**src/rtl/branch_target_buffer_pkg.sv**
```systemverilog
// Shared types for the branch target buffer: XLEN, pcSrc, entry and slot
// bundles, counter reset value and the even-address mask.
package branch_target_buffer_pkg;

  localparam int XLEN = 32;

  typedef enum logic [1:0] {
    PCp4_I,
    Jump_R,
    Branch_C,
    Trap_C
  } pcSrc;

  localparam logic [1:0] BTB_CTR_RESET = 2'b01;

  localparam logic [XLEN-1:0] EVEN_MASK = ~XLEN'(1);

  // tag is stored right-justified (PC >> (IDX+2))
  typedef struct packed {
    logic            valid;
    logic [XLEN-1:0] tag;
    logic [XLEN-1:0] target;
    logic [1:0]      ctr;
  } btbEntry;

  typedef struct packed {
    logic            v;
    logic [XLEN-1:0] pc;
    logic            pred;
    logic [XLEN-1:0] tgt;
  } btbSlot;

endpackage

```
**src/rtl/branch_target_buffer_counter.sv**
```systemverilog
// 2-bit saturating direction counter update.
// Ports: ctr (current), taken (direction), ctr_next (updated value).
module branch_target_buffer_counter (
  input  logic [1:0] ctr,
  input  logic       taken,
  output logic [1:0] ctr_next
);

  always_comb begin
    ctr_next = ctr;
    unique case (1'b1)
      (taken && ctr != 2'b11):  ctr_next = ctr + 2'd1;
      (!taken && ctr != 2'b00): ctr_next = ctr - 2'd1;
      default: ;
    endcase
  end

endmodule

```
**src/rtl/branch_target_buffer.sv**
```systemverilog
// Direct-mapped BTB: I-stage lookup, I->R->C prediction slots, C training.
// Ports: clk/reset, PC_I->Predict/Prediction, stalls/flushes, R/C resolve.
module branch_target_buffer
  import branch_target_buffer_pkg::*;
#(
  parameter int ENTRIES = 16
) (
  input  logic            clk,
  input  logic            reset,
  input  logic [XLEN-1:0] PC_I,
  output logic            Predict,
  output logic [XLEN-1:0] Prediction,
  input  logic            StallI,
  input  logic            StallR,
  input  logic            FlushIR,
  input  logic            FlushRC,
  input  pcSrc            PCSrc_R,
  input  logic [XLEN-1:0] PCpImm_R,
  input  logic            IsControl_C,
  input  logic            IsJump_C,
  input  logic            Taken_C,
  input  logic [XLEN-1:0] Target_C,
  output logic            PredictionCorrect_R,
  output logic            PredictionCorrect_C
);

  localparam int IDX = $clog2(ENTRIES);

  btbEntry entries_q [ENTRIES];
  btbEntry entries_d [ENTRIES];
  btbSlot  r_q, r_d;
  btbSlot  c_q, c_d;

  logic [IDX-1:0] idx_i;
  btbEntry        ent_i;
  logic           hit_i;

  assign idx_i = PC_I[IDX+1:2];
  assign ent_i = entries_q[idx_i];
  assign hit_i = ent_i.valid && (ent_i.tag == (PC_I >> (IDX+2)));

  assign Predict    = hit_i && ent_i.ctr[1];
  assign Prediction = hit_i ? (ent_i.target & EVEN_MASK) : '0;

  logic [IDX-1:0] idx_c;
  btbEntry        ent_c;
  logic           hit_c;
  logic           train;
  logic [1:0]     ctr_next;

  assign idx_c = c_q.pc[IDX+1:2];
  assign ent_c = entries_q[idx_c];
  assign hit_c = ent_c.valid && (ent_c.tag == (c_q.pc >> (IDX+2)));
  assign train = c_q.v && IsControl_C && !StallR;

  branch_target_buffer_counter u_ctr (
    .ctr      (ent_c.ctr),
    .taken    (Taken_C),
    .ctr_next (ctr_next)
  );

  always_comb begin
    entries_d = entries_q;
    if (train) begin
      unique case (1'b1)
        (hit_c && IsJump_C): begin
          entries_d[idx_c].ctr    = 2'b11;
          entries_d[idx_c].target = Target_C;
        end
        (hit_c && !IsJump_C): begin
          entries_d[idx_c].ctr = ctr_next;
          if (Taken_C) entries_d[idx_c].target = Target_C;
        end
        (!hit_c && Taken_C): begin
          entries_d[idx_c].valid  = 1'b1;
          entries_d[idx_c].tag    = c_q.pc >> (IDX+2);
          entries_d[idx_c].target = Target_C;
          entries_d[idx_c].ctr    = IsJump_C ? 2'b11 : 2'b10;
        end
        default: ;
      endcase
    end
  end

  always_comb begin
    r_d = r_q;
    if (FlushIR) r_d.v = 1'b0;
    else if (!StallI)
      r_d = '{v: 1'b1, pc: PC_I, pred: Predict, tgt: Prediction};
  end

  // A stalled R instruction stays put, so C gets a bubble instead of
  // a duplicate -- unless R is being flushed and may move on.
  always_comb begin
    c_d = c_q;
    if (FlushRC) c_d.v = 1'b0;
    else if (!StallR) begin
      if (StallI && !FlushIR) c_d.v = 1'b0;
      else c_d = r_q;
    end
  end

  always_ff @(posedge clk or posedge reset) begin
    if (reset) begin
      for (int i = 0; i < ENTRIES; i++)
        entries_q[i] <= '{valid: 1'b0, tag: '0, target: '0,
                          ctr: BTB_CTR_RESET};
      r_q <= '0;
      c_q <= '0;
    end else begin
      entries_q <= entries_d;
      r_q       <= r_d;
      c_q       <= c_d;
    end
  end

  assign PredictionCorrect_R = r_q.v && r_q.pred && (PCSrc_R == Jump_R) &&
                               (r_q.tgt == (PCpImm_R & EVEN_MASK));

  assign PredictionCorrect_C = c_q.v && IsControl_C && (c_q.pred == Taken_C) &&
                               (!Taken_C || (c_q.tgt == (Target_C & EVEN_MASK)));

endmodule

```
**config.mk**
```make
export PLATFORM = ihp-sg13g2
export DESIGN_NAME = branch_target_buffer
export DESIGN_NICKNAME = d
export VERILOG_FILES = /design/src/rtl/branch_target_buffer_pkg.sv /design/src/rtl/branch_target_buffer_counter.sv /design/src/rtl/branch_target_buffer.sv
export SDC_FILE = /design/constraint.sdc
export NUM_CORES = 2
export LEC_CHECK = 0
export BUFFER_PORTS_ARGS = -buffer_cell sg13g2_buf_4
export CORE_AREA = 20 20 541 544
export CTS_BUF_LIST = sg13g2_buf_8
export CTS_CLUSTER_SIZE = 5
export DETAILED_ROUTE_END_ITERATION = 8
export DIE_AREA = 0 0 561 564
export SYNTH_ARGS = -nofsm -noshare
export SYNTH_HDL_FRONTEND = slang
export SYNTH_SLANG_ARGS = --single-unit
export TNS_END_PERCENT = 100
```
**constraint.sdc**
```tcl
create_clock -name clk -period 23.2 [get_ports clk]
set_input_delay 1.16 -clock clk [delete_from_list [all_inputs] [get_ports clk]]
set_output_delay 1.16 -clock clk [all_outputs]
set_load 0.02 [all_outputs]
```
# Word-level counts from Yosys, hierarchy flattened
# Index checks and enable logic that the tools add are counted.
dict set report word_totals {
  reg_bits 1204
  inputBits 107
  out_inout_bits 35
  word_cells 154
}
dict set report op_classes {
  addsub 2
  order_cmp 3
  n_eq_ne 9
  mux 33
  n_bitwise 7
  reduce_logical 28
}
# op n
set ops {}
lappend ops {{bitwise mux 1072 bit} 8}
lappend ops {{one-hot mux 1072 bit (3 select lines)} 1}
lappend ops {{demux 67 bit (select 4 bit)} 4}
lappend ops {{2-to-1 mux 1072 bit} 1}
lappend ops {{binary-select mux 67 bit (select 4 bit)} 2}
lappend ops {{2-to-1 mux 67 bit} 5}
lappend ops {{2-to-1 mux 66 bit} 3}
lappend ops {{2-to-1 mux 65 bit} 1}
lappend ops {{equality test 32 x 26 -> 1 bit} 2}
lappend ops {{equality test 32 bit} 2}
lappend ops {{2-to-1 mux 34 bit} 1}
lappend ops {{2-to-1 mux 32 bit} 1}
lappend ops {{logical AND 1 bit} 17}
lappend ops {{>= comparator 5 bit, second input constant} 2}
lappend ops {{NOT 4 -> 5 bit} 2}
lappend ops {{logical NOT 1 bit} 5}
lappend ops {{less-than comparator 5 x 1 -> 1 bit, second input constant} 1}
lappend ops {{NOT 1 bit} 5}
lappend ops {{2-to-1 mux 1 bit} 4}
lappend ops {{inequality test 2 x 1 -> 1 bit, second input constant} 2}
lappend ops {{one-hot mux 2 bit (2 select lines)} 1}
lappend ops {{AND reduction 2 bit} 2}
lappend ops {{AND reduction 3 bit} 1}
lappend ops {{nonzero test 3 bit} 1}
lappend ops {{8 further kinds} 8}

# Depth between registers and ports, before layout
dict set report depth {
  ltp_word 11
  mapped_depth 19
  ltp_nobuf 10
}

# By module
# Synthesis repeated with hierarchy kept, for this count alone.
dict set report unflattened {
  hier_cells 3790
  hier_area_um2 105827.8
}
# module instances cells_each area_each_um2 seq_area_each_um2
set modules_own_cells {}
lappend modules_own_cells {branch_target_buffer 1 3784 105773.4 57904.8}
lappend modules_own_cells {branch_target_buffer_counter 1 6 54.4 0.0}

# Worst setup path before layout
# OpenSTA, ideal clock, no wires.
dict set report synth_timing {
  path_kind {input-to-output}
  from {input port PC_I[4]}
  to {output port Prediction[10]}
  arrival_ps 2888
  t_required_ps 22040
  path_slack_ps 19152
  path_stages 13
  n_path_buf 5
  cell_sequence {buf_1 > buf_4 > buf_4 > mux4_1 > mux4_1 > xor2_1 > nor4_1 > nand2_1 > nor4_1 > nand4_1 > buf_2 > buf_4 > nor2b_1}
}
dict set report synth_between {
  elab_chain_cells 7
}
# item line_no
set synth_lines {}
lappend synth_lines {{start: declaration} branch_target_buffer.sv:10} ;# input logic [XLEN-1:0] PC_I,
lappend synth_lines {{NOT 4 -> 5 bit (not written as such) *} branch_target_buffer.sv:39} ;# assign ent_i = entries_q[idx_i];
lappend synth_lines {{binary-select mux 67 bit (select 4 bit) *} branch_target_buffer.sv:39}
lappend synth_lines {{2-to-1 mux 67 bit (not written as such) * (2 in series)} branch_target_buffer.sv:39}
lappend synth_lines {{equality test 32 x 26 -> 1 bit} branch_target_buffer.sv:40} ;# assign hit_i = ent_i.valid && (ent_i.tag == (PC_I >> (IDX+2)));
lappend synth_lines {{logical AND 1 bit} branch_target_buffer.sv:40}
lappend synth_lines {{2-to-1 mux 32 bit *} branch_target_buffer.sv:43} ;# assign Prediction = hit_i ? (ent_i.target & EVEN_MASK) : '0;
lappend synth_lines {{end: declaration} branch_target_buffer.sv:12} ;# output logic [XLEN-1:0] Prediction,
# Mark *: on every way between the ends. The rest lies on a longest branch, timed or not. The select of a mux whose other input is x is not followed.

# Final worst setup path
dict set report layout_timing {
  from {input port PC_I[2]}
  to {output port Prediction[22]}
}
# Same word-level chain as after synthesis.

==> results_dict.tcl <==
set metrics [dict create \
    cp_max_fo 8 \
    numCtsBuffers 318 \
    regToRegStartpoint "c_q[36]" \
    cp_slowest_stage_delay_ns 1.05 \
    io-pin-count 142 \
    timing.final.ws_setup_ns 16.16 \
    antenna_left 0 \
    slew_headroom_pct 54.7 \
    failed_checks "max-fanout violations" \
    hold_path_class "register to register" \
    diodes 0 \
    syn_to_final_growth_pct 7.09 \
    min_path_cells 1 \
    grt_max_degree 17 \
    slowest_stage "nand4_1" \
    worstPathRequired_ns 22.04 \
    port_buffers 136 \
    synth-compound-area-share_pct 1.20 \
    holdWs_ns 0.269 \
    die_y_um 564 \
    syn-cell-area_mm2 0.108 \
    r2r_setup_slack_ns 17.85 \
    final_max_slew_viol_count 0 \
    start_kind "primary input" \
    drv_fanout 1 \
    ys_ff_latch 1182 \
    synth_xor_area_share_pct 1.55 \
    hold_path_startpoint "entries_q[396]" \
    max_freq_mhz 142 \
    yosys_warnings 1 \
    end_kind "primary output" \
    maxCapViolCount 0 \
    grt-ovfl-total 0 \
    yosysSeqAreaShare_pct 53.7 \
    drt_iter0_markers 1589 \
    grt_pass1_vias 38200 \
    num_vias 34400 \
    synth_cells 3884 \
    place_area_mm2 0.108 \
    peakVddDrop_v 0.000816 \
    grt_use_total_pct 8.90 \
    fin_setup_tns_ns 0 \
    tightest_slew_ns 1.14 \
    htreeDepth 6 \
    status "finished, violations left" \
    rsz0062_at_grt "false" \
    post_cts_resized 0 \
    fin_area_mm2 0.115 \
    root_buffer "buf_8" \
    worst_ep_arrival_time_ns 5.88 \
    power_leakage_uw 10.5 \
    yosysUniqueCellTypes 39 \
    clk_pin_slew_ns 0.03 \
    clock_path_buffers 4 \
    place_ws_ns 16.15 \
    gp_congestion 0.469 \
    grt_antenna_before_repair 0 \
    firstDrtPassIters 5 \
    post-route-period-util_pct 30.4 \
    die_area_mm2 0.316 \
    yosys.area_share.simple_pct 4.11 \
    powerDensity_mw_per_mm2 44.6 \
    finalWirelength_mm 223 \
    grt_first_pass_wirelength_mm 322 \
    post-cts-setup-buffers 0 \
    synth_nets 3991 \
    cts_tree "built" \
    muxShareOfSynthArea_pct 32.8 \
    finClkSkew_ns 0.0207 \
    path_class "primary input to primary output" \
    crit_start "PC_I[2]" \
    holdPathEnd "entries_q[396]" \
    setup_viol 0 \
    initial_utilization_pct 40.0 \
    core-area_mm2 0.270 \
    hold_buffers 0 \
    drt-wirelength-per-cell_um 48.5 \
    crit_top_cell "buf_1" \
    well_tap_count 0 \
    synth_comb_area_leader "multiplexers" \
    dp_hpwl_mm 164 \
    drive_gt1_share_pct 11.0 \
    viasPerCell 7.50 \
    synth.avg_cell_area_um2 27.8 \
    num_rows 137 \
    worstSkewPairLatency_ns 0.49 \
    finalCriticalPeriod_ns 7.04 \
    cp_cell_sequence "buf_4, buf_1, buf_1, buf_1, mux4_1, mux2_1, mux2_1, xor2_1, nor4_1, nand2_1, nor4_1, nand4_1, buf_1, buf_1, buf_1, nor2b_1, buf_4" \
    final-hold-violation-count 0 \
    r2r-end "entries_q[711]" \
    fin_nets 4680 \
    drc 0 \
    die_w_um 561 \
    r2r_cells 20 \
    numClockSinks 1182 \
]
==> layout make-up <==
class,count,area (um^2)
fillers,14900,154000
flip-flops and latches,1182,57900
multi-input cells,2268,42800
clock buffers,337,7950
repair buffers,781,6660
inverters,21,131
clock inverters,2,12.7
tie cells,1,7.26
==> per-stage QoR <==
| step | power, uW | utilization, % | instances |
|---|---|---|---|
| floorplan | 3540 | - | 3884 |
| global placement | 3460 | 39.9 | 4253 |
| detailed placement | 3460 | 39.9 | 4253 |
| CTS | 5130 | 42.8 | 4592 |
| global route | 5260 | 42.8 | 4592 |
| finish | 5150 | 42.8 | 4592 |
==> worst max-delay path, delay by kind of cell <==
| kind | cells | cell delay [ns] |
|---|---|---|
| and+or+nand+nor | 5 | 2.07 |
| muxes | 3 | 0.56 |
| buffers and inverters | 8 | 1.94 |
| xor gates and xnor gates | 1 | 0.14 |
==> where the power goes <==
group	total (uW)	switching, uW	internal, uW
combinational	510	236	273
sequential	2930	49.5	2880
clock	1700	630	1070
==> cells in the final DEF, fill, tap and decap left out, types with 18 or more instances in the layout <==
cell type	netlist	routed
buf_4	62	136
dfrbpq_1	1182	1182
nand2_2	21	21
a21oi_1	23	23
and2_1	113	113
nand2_1	64	64
nand4_1	28	28
nor2_1	64	64
buf_1	158	645
xnor2_1	70	70
mux4_1	379	379
nand3_1	28	28
mux2_1	1156	1156
a22oi_1	25	25
nor2b_1	42	42
buf_8	82	337
xor2_1	45	45
nand2b_1	47	47
inv_1	18	19
o21ai_1	73	73
nor4_1	32	32
or2_1	18	18
==> worst max-delay path by stage <==
stage                     endpoint  cells past startpoint
CTS                 Prediction[22]                     17
finish              Prediction[22]                     17
detailed placement  Prediction[22]                     17
floorplan                  c_q[10]                      1
global route        Prediction[22]                     17
global placement    Prediction[26]                     17
==> cell usage after synthesis <==
master | n | share of area (%)
a22oi_1 | 25 | 0.25
nor4_2 | 4 | 0.081
nand2b_1 | 47 | 0.40
nor3_2 | 1 | 0.015
inv_1 | 18 | 0.091
nand3b_1 | 4 | 0.047
nor4_1 | 32 | 0.32
tielo | 1 | 0.0067
buf_8 | 82 | 1.8
buf_2 | 55 | 0.46
or4_1 | 3 | 0.040
nor2b_1 | 42 | 0.35
a21oi_1 | 23 | 0.19
xnor2_1 | 70 | 0.94
inv_8 | 1 | 0.017
nand2_1 | 64 | 0.43
buf_1 | 158 | 1.1
a221oi_1 | 5 | 0.067
and3_1 | 3 | 0.035
inv_2 | 2 | 0.013
mux4_1 | 379 | 13
nand2b_2 | 1 | 0.013
nor3_1 | 11 | 0.093
dfrbpq_1 | 1182 | 54
a21o_1 | 5 | 0.059
nand4_1 | 28 | 0.28
buf_4 | 62 | 0.83
nor2_2 | 1 | 0.010
and2_1 | 113 | 0.95
nor2_1 | 64 | 0.43
o21ai_1 | 73 | 0.61
xor2_1 | 45 | 0.61
nor2b_2 | 1 | 0.012
nand3_1 | 28 | 0.24
mux2_1 | 1156 | 19
buf_16 | 55 | 2.3
or2_1 | 18 | 0.15
a21oi_2 | 1 | 0.013
nand2_2 | 21 | 0.21
==> state kept, by name (all words and copies together), names as in the netlist <==
name	count
c_q	63
r_q	63
entries_q	1056
==> metal layers <==
layer	GRT usage, %	up-vias	wire length [um]	share of wire, %
Metal5	0	-	71	0.032
Metal4	0.108	7	3410	1.5
Metal3	15.8	359	109000	49
Metal2	20.0	17000	111000	50
Metal1	-	17100	-	-
==> kinds of logic (layout without fill, tap and decap cells) <==
family	count (synthesis)	in the layout
mux	1535	1535
flops	1182	1182
simple gates	486	486
buf+inv	433	1141
compound gates	132	132
xor+xnor	115	115
other cells	1	1
No activity file was read; power rests on OpenSTA's default activity.
